--- src/rtl/keypad_scanner.sv ---
// Matrix keypad scanner: drives one column at a time, samples the synchronized
// row lines, debounces whole-frame results and queues accepted key codes.
module keypad_scanner #(
    parameter int ROWS       = 4,
    parameter int COLS       = 4,
    parameter int SCAN_DIV   = 65536,
    parameter int DEBOUNCE   = 3,
    parameter int FIFO_DEPTH = 4,
    localparam int CW = (ROWS * COLS > 1) ? $clog2(ROWS * COLS) : 1
) (
    input  logic            clk,
    input  logic            rst_n,
    input  logic [ROWS-1:0] fila,
    output logic [COLS-1:0] col,
    input  logic            key_rd,
    input  logic            ovf_clr,
    output logic [CW-1:0]   key_code,
    output logic            key_valid,
    output logic            key_held,
    output logic            ovf
);

    localparam int DW = $clog2(SCAN_DIV);
    localparam int IW = (COLS > 1) ? $clog2(COLS) : 1;
    localparam int NW = $clog2(DEBOUNCE + 1);
    localparam int AW = $clog2(FIFO_DEPTH);

    typedef enum logic {IDLE, PRESSED} state_t;

    logic [ROWS-1:0] fila_s1_reg, fila_s2_reg;
    logic [DW-1:0]   div_reg;
    logic [IW-1:0]   col_reg;
    logic            tick, last_col, frame_eval;

    logic            col_hit;
    logic [CW-1:0]   col_code;
    logic            merged_hit;
    logic [CW-1:0]   merged_code;
    logic            acc_hit_reg;
    logic [CW-1:0]   acc_code_reg;

    logic            cand_hit_reg, cand_hit_next;
    logic [CW-1:0]   cand_code_reg, cand_code_next;
    logic [NW-1:0]   cnt_reg, cnt_next;
    logic            stable;

    state_t          state_reg, state_next;
    logic [CW-1:0]   pressed_code_reg, pressed_code_next;
    logic            push;

    logic [CW-1:0]   mem_reg [FIFO_DEPTH];
    logic [AW-1:0]   wr_ptr_reg, rd_ptr_reg;
    logic [AW:0]     count_reg;
    logic            pop, full, do_write, drop;
    logic            ovf_reg;

    // Two-flop synchronizer for the asynchronous row lines
    always_ff @(posedge clk or negedge rst_n) begin
        if (!rst_n) begin
            fila_s1_reg <= '0;
            fila_s2_reg <= '0;
        end else begin
            fila_s1_reg <= fila;
            fila_s2_reg <= fila_s1_reg;
        end
    end

    assign tick       = (div_reg == DW'(SCAN_DIV - 1));
    assign last_col   = (col_reg == IW'(COLS - 1));
    assign frame_eval = tick && last_col;

    // Scan divider and column index; a column steps on every tick
    always_ff @(posedge clk or negedge rst_n) begin
        if (!rst_n) begin
            div_reg <= '0;
            col_reg <= '0;
        end else begin
            div_reg <= tick ? '0 : div_reg + DW'(1);
            if (tick) begin
                col_reg <= last_col ? '0 : col_reg + IW'(1);
            end
        end
    end

    // One-hot column drive decoded from the column index
    for (genvar gi = 0; gi < COLS; gi++) begin : g_col
        assign col[gi] = (col_reg == IW'(gi));
    end

    // Lowest active row of the current column, merged with the frame so far (lowest code wins)
    always_comb begin
        col_hit  = 1'b0;
        col_code = '0;
        for (int r = ROWS - 1; r >= 0; r--) begin
            if (fila_s2_reg[r]) begin
                col_hit  = 1'b1;
                col_code = CW'(r * COLS) + CW'(col_reg);
            end
        end
        merged_hit = acc_hit_reg || col_hit;
        if (col_hit && (!acc_hit_reg || col_code < acc_code_reg)) begin
            merged_code = col_code;
        end else begin
            merged_code = acc_code_reg;
        end
    end

    // Frame accumulator, cleared when the frame result is handed to the debouncer
    always_ff @(posedge clk or negedge rst_n) begin
        if (!rst_n) begin
            acc_hit_reg  <= 1'b0;
            acc_code_reg <= '0;
        end else if (tick) begin
            if (last_col) begin
                acc_hit_reg  <= 1'b0;
                acc_code_reg <= '0;
            end else begin
                acc_hit_reg  <= merged_hit;
                acc_code_reg <= merged_code;
            end
        end
    end

    // Candidate tracking: repeat of the same frame result extends the stable run
    always_comb begin
        cand_hit_next  = cand_hit_reg;
        cand_code_next = cand_code_reg;
        cnt_next       = cnt_reg;
        if (frame_eval) begin
            if (merged_hit == cand_hit_reg && merged_code == cand_code_reg) begin
                if (cnt_reg != NW'(DEBOUNCE)) begin
                    cnt_next = cnt_reg + NW'(1);
                end
            end else begin
                cand_hit_next  = merged_hit;
                cand_code_next = merged_code;
                cnt_next       = NW'(1);
            end
        end
        stable = frame_eval && (cnt_next == NW'(DEBOUNCE));
    end

    // Candidate register
    always_ff @(posedge clk or negedge rst_n) begin
        if (!rst_n) begin
            cand_hit_reg  <= 1'b0;
            cand_code_reg <= '0;
            cnt_reg       <= '0;
        end else begin
            cand_hit_reg  <= cand_hit_next;
            cand_code_reg <= cand_code_next;
            cnt_reg       <= cnt_next;
        end
    end

    // Debounce FSM state register
    always_ff @(posedge clk or negedge rst_n) begin
        if (!rst_n) begin
            state_reg        <= IDLE;
            pressed_code_reg <= '0;
        end else begin
            state_reg        <= state_next;
            pressed_code_reg <= pressed_code_next;
        end
    end

    // Debounce FSM: push once per newly accepted code, never for a held key
    always_comb begin
        state_next        = state_reg;
        pressed_code_next = pressed_code_reg;
        push              = 1'b0;
        case (state_reg)
            IDLE: begin
                if (stable && cand_hit_next) begin
                    state_next        = PRESSED;
                    pressed_code_next = cand_code_next;
                    push              = 1'b1;
                end
            end
            PRESSED: begin
                if (stable) begin
                    if (!cand_hit_next) begin
                        state_next = IDLE;
                    end else if (cand_code_next != pressed_code_reg) begin
                        pressed_code_next = cand_code_next;
                        push              = 1'b1;
                    end
                end
            end
            default: state_next = IDLE;
        endcase
    end

    assign key_held  = (state_reg == PRESSED);
    assign key_valid = (count_reg != '0);
    assign full      = (count_reg == (AW + 1)'(FIFO_DEPTH));
    assign pop       = key_rd && key_valid;
    assign do_write  = push && (!full || pop);
    assign drop      = push && full && !pop;
    assign key_code  = key_valid ? mem_reg[rd_ptr_reg] : '0;
    assign ovf       = ovf_reg;

    // FIFO storage; contents are only visible through key_valid so no reset is needed
    always_ff @(posedge clk) begin
        if (do_write) begin
            mem_reg[wr_ptr_reg] <= cand_code_next;
        end
    end

    // FIFO pointers, occupancy and sticky overflow (a drop beats a clear)
    always_ff @(posedge clk or negedge rst_n) begin
        if (!rst_n) begin
            wr_ptr_reg <= '0;
            rd_ptr_reg <= '0;
            count_reg  <= '0;
            ovf_reg    <= 1'b0;
        end else begin
            if (do_write) begin
                wr_ptr_reg <= wr_ptr_reg + AW'(1);
            end
            if (pop) begin
                rd_ptr_reg <= rd_ptr_reg + AW'(1);
            end
            case ({do_write, pop})
                2'b10:   count_reg <= count_reg + (AW + 1)'(1);
                2'b01:   count_reg <= count_reg - (AW + 1)'(1);
                default: count_reg <= count_reg;
            endcase
            if (drop) begin
                ovf_reg <= 1'b1;
            end else if (ovf_clr) begin
                ovf_reg <= 1'b0;
            end
        end
    end

endmodule

--- config.mk ---
export PLATFORM = asap7
export DESIGN_NAME = keypad_scanner
export DESIGN_NICKNAME = d
export VERILOG_FILES = /design/src/rtl/keypad_scanner.sv
export SDC_FILE = /design/constraint.sdc
export NUM_CORES = 1
export LEC_CHECK = 0
export BUFFER_PORTS_ARGS = -buffer_cell BUFx3_ASAP7_75t_R
export CELL_PAD_IN_SITES_DETAIL_PLACEMENT = 1
export CELL_PAD_IN_SITES_GLOBAL_PLACEMENT = 1
export CORE_ASPECT_RATIO = 1.75
export CORE_MARGIN = 1
export CORE_UTILIZATION = 30
export CORNER = TC
export DETAILED_ROUTE_END_ITERATION = 10
export HOLD_SLACK_MARGIN = 15.0
export PLACE_DENSITY = 0.61
export RECOVER_POWER = 50
export SLEW_MARGIN = 20
export SYNTH_ARGS = -nofsm -noshare
export SYNTH_HDL_FRONTEND = slang
export SYNTH_SLANG_ARGS = --single-unit
--- constraint.sdc ---
# times in ps, capacitances in fF
create_clock -name clk -period 1394 [get_ports clk]
set_input_delay 69.7 -clock clk [delete_from_list [all_inputs] [get_ports clk]]
set_output_delay 69.7 -clock clk [all_outputs]
set_load 0.5 [all_outputs]
==> results of run 1 <==
worst max path at each step:
stage	endpoint	slack, ps
detailed placement	mem_reg[3][1]$_DFFE_PP_	800
finish	count_reg[1]$_DFFE_PN0P_	802
CTS	mem_reg[3][1]$_DFFE_PP_	799
floorplan	mem_reg[1][2]$_DFFE_PP_	871
global placement	mem_reg[3][0]$_DFFE_PP_	806
global route	mem_reg[3][2]$_DFFE_PP_	779
metal layers:
layer / up-vias / share of wire (%) / global-route usage [%]
M4: 15 / 3.6 / 1.52
M7: - / 0 / 0
M1: 1213 / - / -
M6: 0 / 0 / 0
M3: 59 / 61 / 12.9
M2: 1746 / 33 / 9.13
M5: 0 / 2.0 / 1.63
placed cells by master (no fill, tap or decap), types with 16 or more instances in the layout:
cell type    synthesis  layout
DFFASRHQNx1         51      51
TIEHIx1              1      51
INVx1               36      36
OA21x2              31      31
NAND2x1             30      30
OR3x1               19      19
AND2x2              16      16
OR2x2               16      16
XOR2x2              16      16
DFFHQNx1            16      16
through the flow:
| stage | cell area [um2] | instances | hold WS [ps] | utilization, % |
|---|---|---|---|---|
| after global placement | 57.4 | 520 | 46.8 | 34.5 |
| after CTS | 59.6 | 541 | 19.2 | 35.9 |
| final | 59.6 | 541 | 23.6 | 35.8 |
| after floorplan | 52.9 | 386 | 46.6 | - |
| after global routing | 59.6 | 541 | 18.3 | 35.8 |
| after detailed placement | 57.4 | 520 | 47.3 | 34.5 |
area by class of cell:
cell class                 instances  share of cell area, %
multi-input combinational        222                   40.8
sequential                        67                   40.3
tap                              126                   6.17
tie                               51                   3.74
clock buffer                      16                   3.23
timing repair buffer              23                   3.13
inverter                          36                   2.64
timing repair:
item                       CTS  global route
hold endpoints to repair     5             0
setup buffers                0             0
hold buffers                 5             0
setup endpoints to repair    0             0
worst max-delay path, stage by stage, from the launching register on:
cell and delay (ps):
DFFASRHQNx1 79, OR4x1 60, OR3x1 45, OR5x2 73, OR3x1 65, AND2x2 38, AOI21x1 39, XNOR2x1 17
OR4x2 56, NAND2x1 38, AO21x1 30, OA211x2 29
kinds of logic (layout without fill, tap and decap cells):
| logic type | Yosys count | count (layout) | share of synthesized area, % |
|---|---|---|---|
| compound gates | 75 | 75 | 16.0 |
| xor+xnor | 29 | 29 | 9.26 |
| buf+inv | 46 | 75 | 4.69 |
| flops | 67 | 67 | 47.3 |
| other cells | 1 | 51 | 0.0862 |
| simple gates | 118 | 118 | 22.7 |
power by group:
part	internal (uW)	switching [uW]	leakage [uW]	total (uW)
combinational	16.5	10.9	0.0324	27.5
clock	25.0	19.2	0.00244	44.2
sequential	45.4	5.48	0.0114	50.9
==> metrics.md, run 1 <==
| Metric | Value |
|---|---|
| Outcome | complete, no violations |
| Crit. End Element | register |
| Root Buffer | BUFx4 |
| R2R Path Start | div_reg[0]$_DFF_PN0_ |
| Inserted Diodes | 0 |
| FF+latch count, synth | 67 |
| Slew Viols, Final | 0 |
| YS warnings | 1 |
| Mapped Avg Cell Area | 0.151 um2 |
| Row count | 63 |
| Resize count post-CTS | 0 |
| Crit Path Max Fanout | 12 |
| Crit path from | div_reg[0]$_DFF_PN0_ |
| Setup TNS | 0 ps |
| Area of the multi-input gates | 24.3 um2 |
| Setup slack, reg-to-reg | 802 ps |
| DRT Wirelength | 918 um |
| Unrepaired setup endpoints after global routing | no |
| Fin nets | 418 |
| Reg clk slew, reported paths | 23 ps |
| Core Area | 166 um2 |
| Yosys top cell by area | DFFASRHQNx1 |
| Largest net degree at the start of global routing | 52 |
| P_leak | 0.0462 uW |
| Synthesized instance count | 336 |
| Initial Util | 30.5% |
| Initial DRC Count | 47 |
| Die Wd | 11.8 um |
| RePlAce Congestion | 0.523 |
| Post-synthesis sequential area ratio | 47.3% |
| Io pins | 19 |
| Final WS setup | 802 ps |
| Worst R2R Path Depth | 11 |
| Later-pin clock latency in the skew report | roughly 63 ps |
| Vias | roughly 3,000 |
| Post-synthesis cell area | 50.7 um2 |
| Post-synth top cells | 51 x DFFASRHQNx1, 36 x INVx1, 31 x OA21x2 |
| Vias in the first global route | about 3,100 |
| Startpoint Class | register |
| CTS tree | built |
| CTS H-tree lvls | 3 |
| Die area | between 200 and 250 um2 |
| Clock Skews | roughly 4.7 ps |
| Die Y | between 15 and 20 um |
| Area Growth Syn to Fin | 17.4% |
| Top-count cell post-synth | DFFASRHQNx1 |
| CP required | 1439 ps |
| Total power | between 100 and 150 uW |
| Place WS | 800 ps |
| Drt first pass iters | 3 |
| Sink Count | 67 |
| M4 WL | roughly 33 um |
| Drt drc | 0 |
| Wire length per cell | 1.70 um |
| Fin crit period | 592 ps |
| Beginning of the worst hold path | fila[3] |
| FMAX | about 1700 MHz |
| First-pass GRT wire length | 1510 um |
| Async SR Flop Fraction | 76.1% |
| Synth top area share | 38.1% |
| Cell variety after synth | 34 |
| Primary FF master, synth | DFFASRHQNx1 |
| Crit Path Class | reg -> reg |
| Max cap viols | 0 |
| Top post-synthesis cells by area | DFFASRHQNx1 38%, DFFHQNx1 9.2%, OA21x2 6.2% |
| Grt ovf | 0 |
| Hold Path Sink | fila_s1_reg[3]$_DFF_PN0_ |
| DR WL M3 | 558 um |
| Critical Path AT | 637 ps |
| Final Cycle Share | 42.5% |
| Seq. cell area | 24.0 um2 |
| GRT Util Overall | under 10% |
| PwrDens | 2060 nW/um2 |
| Number of fill cells | ~950 |
| FF-to-FF End | count_reg[1]$_DFFE_PN0P_ |
| Max clock buf depth | 2 |
| IO buf count | 18 |
| Setup violators final | 0 |
| Dpl hpwl | 706 um |
| Rel. slew slack | 23.8% |
| Num CTS Buffers | 9 |
| Remaining antenna violation count after routing | 0 |
| Fraction of layout cells with a size suffix above 1 | 35.2% |
| WHS Path Cells | 2 |
| Via density | 5.61 |
| Slew @ Worst Pin | 244 ps |
| Min-Delay Path Class | in -> reg |
| Wl on M2 | 307 um |
| Final hold vios | 0 |
| VDD IR max | 0.746 mV |
Note: power is estimated with default switching activity, not from simulation.
==> inputs of run 2 (changes only) <==
==> constraint.sdc (replaced) <==
# times in ps, capacitances in fF
create_clock -name clk -period 550 [get_ports clk]
set_input_delay 27.5 -clock clk [delete_from_list [all_inputs] [get_ports clk]]
set_output_delay 27.5 -clock clk [all_outputs]
set_load 0.5 [all_outputs]
==> run 2 against run 1 <==
Global-route usage grew 0.24 points. Sequential share of layout area shrank 1.8 points. Clock power increased to 2.5 times the previous value. Critical path depth did not move. Count of clock-buffer cells in the layout down 4. Maximum frequency increased by 14%. Worst hold slack got worse by 5.8 ps. Largest power group unchanged. Highest routed layer unchanged.
==> metrics.md, run 2 (same netlist as run 1, synthesis figures left out) <==
| Metric | Value |
|---|---|
| Outcome | complete, no violations (unchanged) |
| Initial DRC Count | 30 (was 47) |
| Crit Path Class | reg -> reg (unchanged) |
| Core Area | 166 um2 (unchanged) |
| Inserted Diodes | 0 (unchanged) |
| Drt drc | 0 (unchanged) |
| Remaining antenna violation count after routing | 0 (unchanged) |
| Post-route cell area | 62.4 um2 (was 59.6 um2) |
| Drt first pass iters | 2 (was 3) |
| Fin crit period | 522 ps (was 592 ps) |
| Startpoint Class | register (unchanged) |
| Fraction of layout cells with a size suffix above 1 | 40.5% (was 35.2%) |
| Cell seen most often among critical-path stages | OR3x1 (unchanged) |
| DP Area | 58.7 um2 (was 57.4 um2) |
| Vias in the first global route | 3,272 (was 3,122) |
| Area Growth Syn to Fin | 23.1% (was 17.4%) |
| Num CTS Buffers | 9 (unchanged) |
| Critical Path AT | 572 ps (was 637 ps) |
| Largest stage delay, worst path | 80 ps (was 79 ps) |
| Io pins | 19 (unchanged) |
| CP required | 600 ps (was 1439 ps) |
| Rel. slew slack | 53.2% (was 23.8%) |
| DRT Wirelength | 969 um (was 918 um) |
| Sink Count | 67 (unchanged) |
| Max cap viols | 0 (unchanged) |
| Clock Skews | 5.06 ps (was 4.70 ps) |
| Placed instance count | 535 (was 520) |
| Max clock buf depth | 2 (unchanged) |
| Most frequent cells in the layout | 51 x DFFASRHQNx1, 51 x TIEHIx1, 36 x INVx1 (unchanged) |
| Final Cycle Share | 94.9% (was 42.5%) |
| CP max stage cell | OR5x1 (was DFFASRHQNx1) |
| Worst R2R Path Depth | 11 (unchanged) |
| GRT Util Overall | 5.51% (was 5.27%) |
| Crit path cell chain | OR4x1, OR3x1, OR5x2, OR3x1, AND2x2, OR3x1, AND3x1, AND4x1, OR5x1, NAND2x1, OA21x2 (was OR4x1, OR3x1, OR5x2, OR3x1, AND2x2, AOI21x1, XNOR2x1, OR4x2, NAND2x1, AO21x1, OA211x2) |
| Grt ovf | 0 (unchanged) |
| CTS tree | built (unchanged) |
| Crit Path Max Fanout | 8 (was 12) |
| Final Util | 37.5% (was 35.8%) |
| Initial Util | 30.5% (unchanged) |
| Die area | 227 um2 (unchanged) |
| First-pass GRT wire length | 1580 um (was 1510 um) |
| Row count | 63 (unchanged) |
| Post-Layout Cell Count | 578 (was 541) |
| Later-pin clock latency in the skew report | 64 ps (was 63 ps) |
| DR WL M3 | 579 um (was 558 um) |
| Die Wd | 11.8 um (unchanged) |
| Setup violators final | 0 (unchanged) |
| P_leak | 0.0507 uW (was 0.0462 uW) |
| PwrDens | 4990 nW/um2 (was 2060 nW/um2) |
| Root Buffer | BUFx4 (unchanged) |
| Via density | 5.52 (was 5.61) |
| Vias | 3,193 (was 3,033) |
| Slew Viols, Final | 0 (unchanged) |
| Die Y | 19.2 um (unchanged) |
| Fin nets | 455 (was 418) |
| Dpl hpwl | 735 um (was 706 um) |
| Slew @ Worst Pin | 150 ps (was 244 ps) |
| FMAX | 1920 MHz (was 1690 MHz) |
| Wl on M2 | 334 um (was 307 um) |
| Largest net degree at the start of global routing | 52 (unchanged) |
| Wire length per cell | 1.68 um (was 1.70 um) |
| M4 WL | 38 um (was 33 um) |
| CTS H-tree lvls | 3 (unchanged) |
| VDD IR max | 2.77 mV (was 0.746 mV) |
| Unrepaired setup endpoints after global routing | no (unchanged) |
| Reg clk slew, reported paths | 23 ps (about the same) |
| Setup TNS | 0 ps (unchanged) |
| Min-Delay Path Class | in -> async (was in -> reg) |
| Final hold vios | 0 (unchanged) |
| RePlAce Congestion | 0.562 (was 0.523) |
| Crit. End Element | register (unchanged) |
| IO buf count | 18 (unchanged) |
## run 2: cell count changes in the layout (fill, tap and decap cells not counted)
cell	previous run	this run
INVx5	0	2
INVx3	0	2
BUFx2	13	34
BUFx3	13	26
BUFx8	1	0
## run 2: what timing repair did
action                                 4_1_cts  5_1_grt
setup buffers                                0        0
hold buffers                                23        2
endpoints found under the hold margin       58        6
resized for setup                            0        0
## run 2: worst paths after layout
path | from | to | slack [ps]
setup reg to reg | div_reg[2]$_DFF_PN0_ | mem_reg[1][3]$_DFFE_PP_ | 28
hold reg to reg | fila_s1_reg[0]$_DFF_PN0_ | fila_s2_reg[0]$_DFF_PN0_ | 44
max in group asynchronous | rst_n | acc_code_reg[2]$_DFFE_PN0P_ | 372
setup / recovery | div_reg[2]$_DFF_PN0_ | mem_reg[1][3]$_DFFE_PP_ | 28
min in group clk | key_rd | rd_ptr_reg[1]$_DFFE_PN0P_ | 30
hold / removal | rst_n | count_reg[1]$_DFFE_PN0P_ | 18
## run 2: critical path: cells and delay by family, from the launching register on
| kind | cells | cell delay [ps] |
|---|---|---|
| compound gates | 1 | 24 |
| flops | 1 | 72 |
| simple gates | 10 | 410 |
## run 2: routing by layer
| layer | GRT usage [%] | part of all wire (%) |
|---|---|---|
| M2 | 9.79 | 34 |
| M3 | 13.4 | 60 |
| M4 | 1.47 | 3.9 |
| M5 | 1.74 | 1.7 |
| M6 | 0 | 0 |
| M7 | 0 | 0 |
## run 2: area by class of cell
cell class / instances / area, um2
clock buffer: 12 / 1.53
inverter: 36 / 1.57
multi-input combinational: 222 / 24.3
tie: 51 / 2.23
tap: 126 / 3.67
sequential: 67 / 24.0
clock inverter: 4 / 0.350
fill: 976 / 104
timing repair buffer: 60 / 4.75
## run 2: through the flow
stage          hold slack [ps]  power (uW)  worst slack [ps]
2_1_floorplan             6.34         183              26.8
3_3_place_gp              31.6         202              31.6
3_5_place_dp              31.6         203              23.7
4_1_cts                   26.3         315              26.2
5_1_grt                   15.7         324              13.4
6_report                  17.8         312              28.2
## run 2: power by group
group          internal, uW  switching [uW]
registers               115            14.0
clock network          55.8            55.2
logic                  43.9            28.0
total                   214            97.2
==> inputs of run 3 (changes only) <==
--- a/config.mk
+++ b/config.mk
@@ -12,10 +12,12 @@
 export CORE_MARGIN = 1
 export CORE_UTILIZATION = 30
 export CORNER = TC
+export CTS_CLUSTER_DIAMETER = 10
 export DETAILED_ROUTE_END_ITERATION = 10
 export HOLD_SLACK_MARGIN = 15.0
 export PLACE_DENSITY = 0.61
 export RECOVER_POWER = 50
+export REMOVE_ABC_BUFFERS = 1
 export SLEW_MARGIN = 20
 export SYNTH_ARGS = -nofsm -noshare
 export SYNTH_HDL_FRONTEND = slang
==> run 3 against run 2 <==
Clock power grew 41%. Via count is 0.22% higher. Wire length up 2.7%. Die area is the same. Sequential share of layout area shrank 0.51 points. Critical endpoint is now mem_reg[3][0]$_DFFE_PP_.
==> metrics.md, run 3 (same netlist as run 1, synthesis figures left out) <==
| Metric | Value |
|---|---|
| Fraction of layout cells with a size suffix above 1 | 40.4% (was 40.5%) |
| Outcome | complete, no violations (unchanged) |
| Row count | 63 (unchanged) |
| Remaining antenna violation count after routing | 0 (unchanged) |
| FMAX | 1880 MHz (was 1920 MHz) |
| Drt drc | 0 (unchanged) |
| Sw Ratio | 27.5% (was 31.2%) |
| Wire length per cell | 1.72 um (was 1.68 um) |
| Place WS | 15.9 ps (was 23.7 ps) |
| Setup violators final | 0 (unchanged) |
| Later-pin clock latency in the skew report | 64 ps (about the same) |
| PwrDens | 5640 nW/um2 (was 4990 nW/um2) |
| Num CTS Buffers | 9 (unchanged) |
| Area Growth Syn to Fin | 24.7% (was 23.1%) |
| Reg clk slew, reported paths | 24 ps (was 23 ps) |
| Sw Pwr | 97.9 uW (was 97.2 uW) |
| Rel. slew slack | 54.1% (was 53.2%) |
| Setup slack, reg-to-reg | 17 ps (was 28 ps) |
| Crit Path Class | reg -> reg (unchanged) |
| Clock Power Share | 43.8% (was 35.6%) |
| Final Util | 38.0% (was 37.5%) |
| Vias in the first global route | 3,273 (was 3,272) |
| Comb pwr share | 20.2% (was 23.1%) |
| RePlAce Congestion | 0.533 (was 0.562) |
| Die area | 227 um2 (unchanged) |
| Fin crit period | 533 ps (was 522 ps) |
| Startpoint Class | register (unchanged) |
| Hold_buf cts | 23 (unchanged) |
| Critical Path AT | 585 ps (was 572 ps) |
| Final hold vios | 0 (unchanged) |
| Max cap viols | 0 (unchanged) |
| Root Buffer | BUFx4 (unchanged) |
| Die Y | 19.2 um (unchanged) |
| Sink Count | 67 (unchanged) |
| Core Area | 166 um2 (unchanged) |
| Slew Viols, Final | 0 (unchanged) |
| Placed instance count | 534 (was 535) |
| Max clock buf depth | 2 (unchanged) |
| # Post-CTS Setup Buffers | 0 (unchanged) |
| Drt first pass iters | 4 (was 2) |
| Sequential group share of total power | 36.1% (was 41.3%) |
| Crit. End Element | register (unchanged) |
| Largest net degree at the start of global routing | 52 (unchanged) |
| Vias | 3,200 (was 3,193) |
| Io pins | 19 (unchanged) |
| GRT Util Overall | 5.62% (was 5.51%) |
| Post-Layout Cell Count | 577 (was 578) |
| Slew @ Worst Pin | 147 ps (was 150 ps) |
| Setup TNS | 0 ps (unchanged) |
| Initial DRC Count | 31 (was 30) |
| DRT Wirelength | 995 um (was 969 um) |
| Pint | 259 uW (was 214 uW) |
| Dpl hpwl | 746 um (was 735 um) |
| Most frequent cells in the layout | 51 x DFFASRHQNx1, 51 x TIEHIx1, 36 x INVx1 (unchanged) |
| Fin nets | 454 (was 455) |
| Initial Util | 30.5% (unchanged) |
| Number of fill cells | 968 (was 976) |
| Min-Delay Path Class | in -> async (unchanged) |
| CTS H-tree lvls | 3 (unchanged) |
| Unrepaired setup endpoints after global routing | no (unchanged) |
| CP required | 602 ps (was 600 ps) |
| Via density | 5.55 (was 5.52) |
| Resize count post-CTS | 0 (unchanged) |
| Grt ovf | 0 (unchanged) |
| Clock Skews | 4.37 ps (was 5.06 ps) |
| Crit Path Max Fanout | 9 (was 8) |
| Final WS setup | 16.8 ps (was 28.2 ps) |
| First-pass GRT wire length | 1580 um (about the same) |
| R2R Path Start | fila_s2_reg[2]$_DFF_PN0_ (was div_reg[2]$_DFF_PN0_) |
| CTS tree | built (unchanged) |
| P_leak | 0.0521 uW (was 0.0507 uW) |
| Crit path from | fila_s2_reg[2]$_DFF_PN0_ (was div_reg[2]$_DFF_PN0_) |
| Die Wd | 11.8 um (unchanged) |
| IO buf count | 18 (unchanged) |
| VDD IR max | 1.78 mV (was 2.77 mV) |
| Final Cycle Share | 97.0% (was 94.9%) |
| Inserted Diodes | 0 (unchanged) |
-- run 3: per-stage QoR --
step	hold slack (ps)	total power, uW	cell area (um2)
3_5_place_dp	31.6	203	58.6
5_1_grt	24.2	368	63.2
2_1_floorplan	6.34	181	52.1
6_report	25.8	357	63.2
4_1_cts	26.8	359	63.0
3_3_place_gp	31.6	202	58.6
-- run 3: power groups by stage --
stage	sequential, uW	clock (uW)	combinational, uW
after floorplan	130	0	50.5
after global placement	133	0	69.2
after detailed placement	133	0	69.9
after CTS	129	158	72.6
after global routing	130	162	76.1
final	129	156	71.9
-- run 3: worst paths after layout --
check / endpoint / cells after the start
setup / recovery: mem_reg[3][0]$_DFFE_PP_ / 11
hold / removal: fila_s1_reg[2]$_DFF_PN0_ / 5
setup reg to reg: mem_reg[3][0]$_DFFE_PP_ / 11
hold reg to reg: fila_s2_reg[0]$_DFF_PN0_ / 1
max in group asynchronous: div_reg[15]$_DFF_PN0_ / 7
min in group clk: rd_ptr_reg[1]$_DFFE_PN0P_ / 4
-- run 3: layout make-up --
cell class	instances	area [um2]	share of cell area, %
multi-input combinational	222	24.3	38.4
clock inverter	2	0.146	0.231
tie	51	2.23	3.53
inverter	36	1.57	2.49
clock buffer	14	2.64	4.17
tap	126	3.67	5.81
sequential	67	24.0	37.9
timing repair buffer	59	4.68	7.40
-- run 3: worst max-delay path: stages, from the launching register on --
cell and delay, ps:
DFFASRHQNx1 70, AND2x2 31, OA21x2 24, OR3x1 36
AOI211x1 55, OA211x2 52, XNOR2x2 37, OR4x1 46
OR3x1 43, OR5x1 77, NAND2x1 22, OA21x2 24
-- run 3: per-layer routing --
metal	routed length (um)	vias to the layer above	GRT usage [%]
M1	-	1287	-
M2	318	1820	9.29
M3	617	74	14.1
M4	39	19	1.59
M5	20	0	1.77
M6	0	0	0
M7	0	-	0
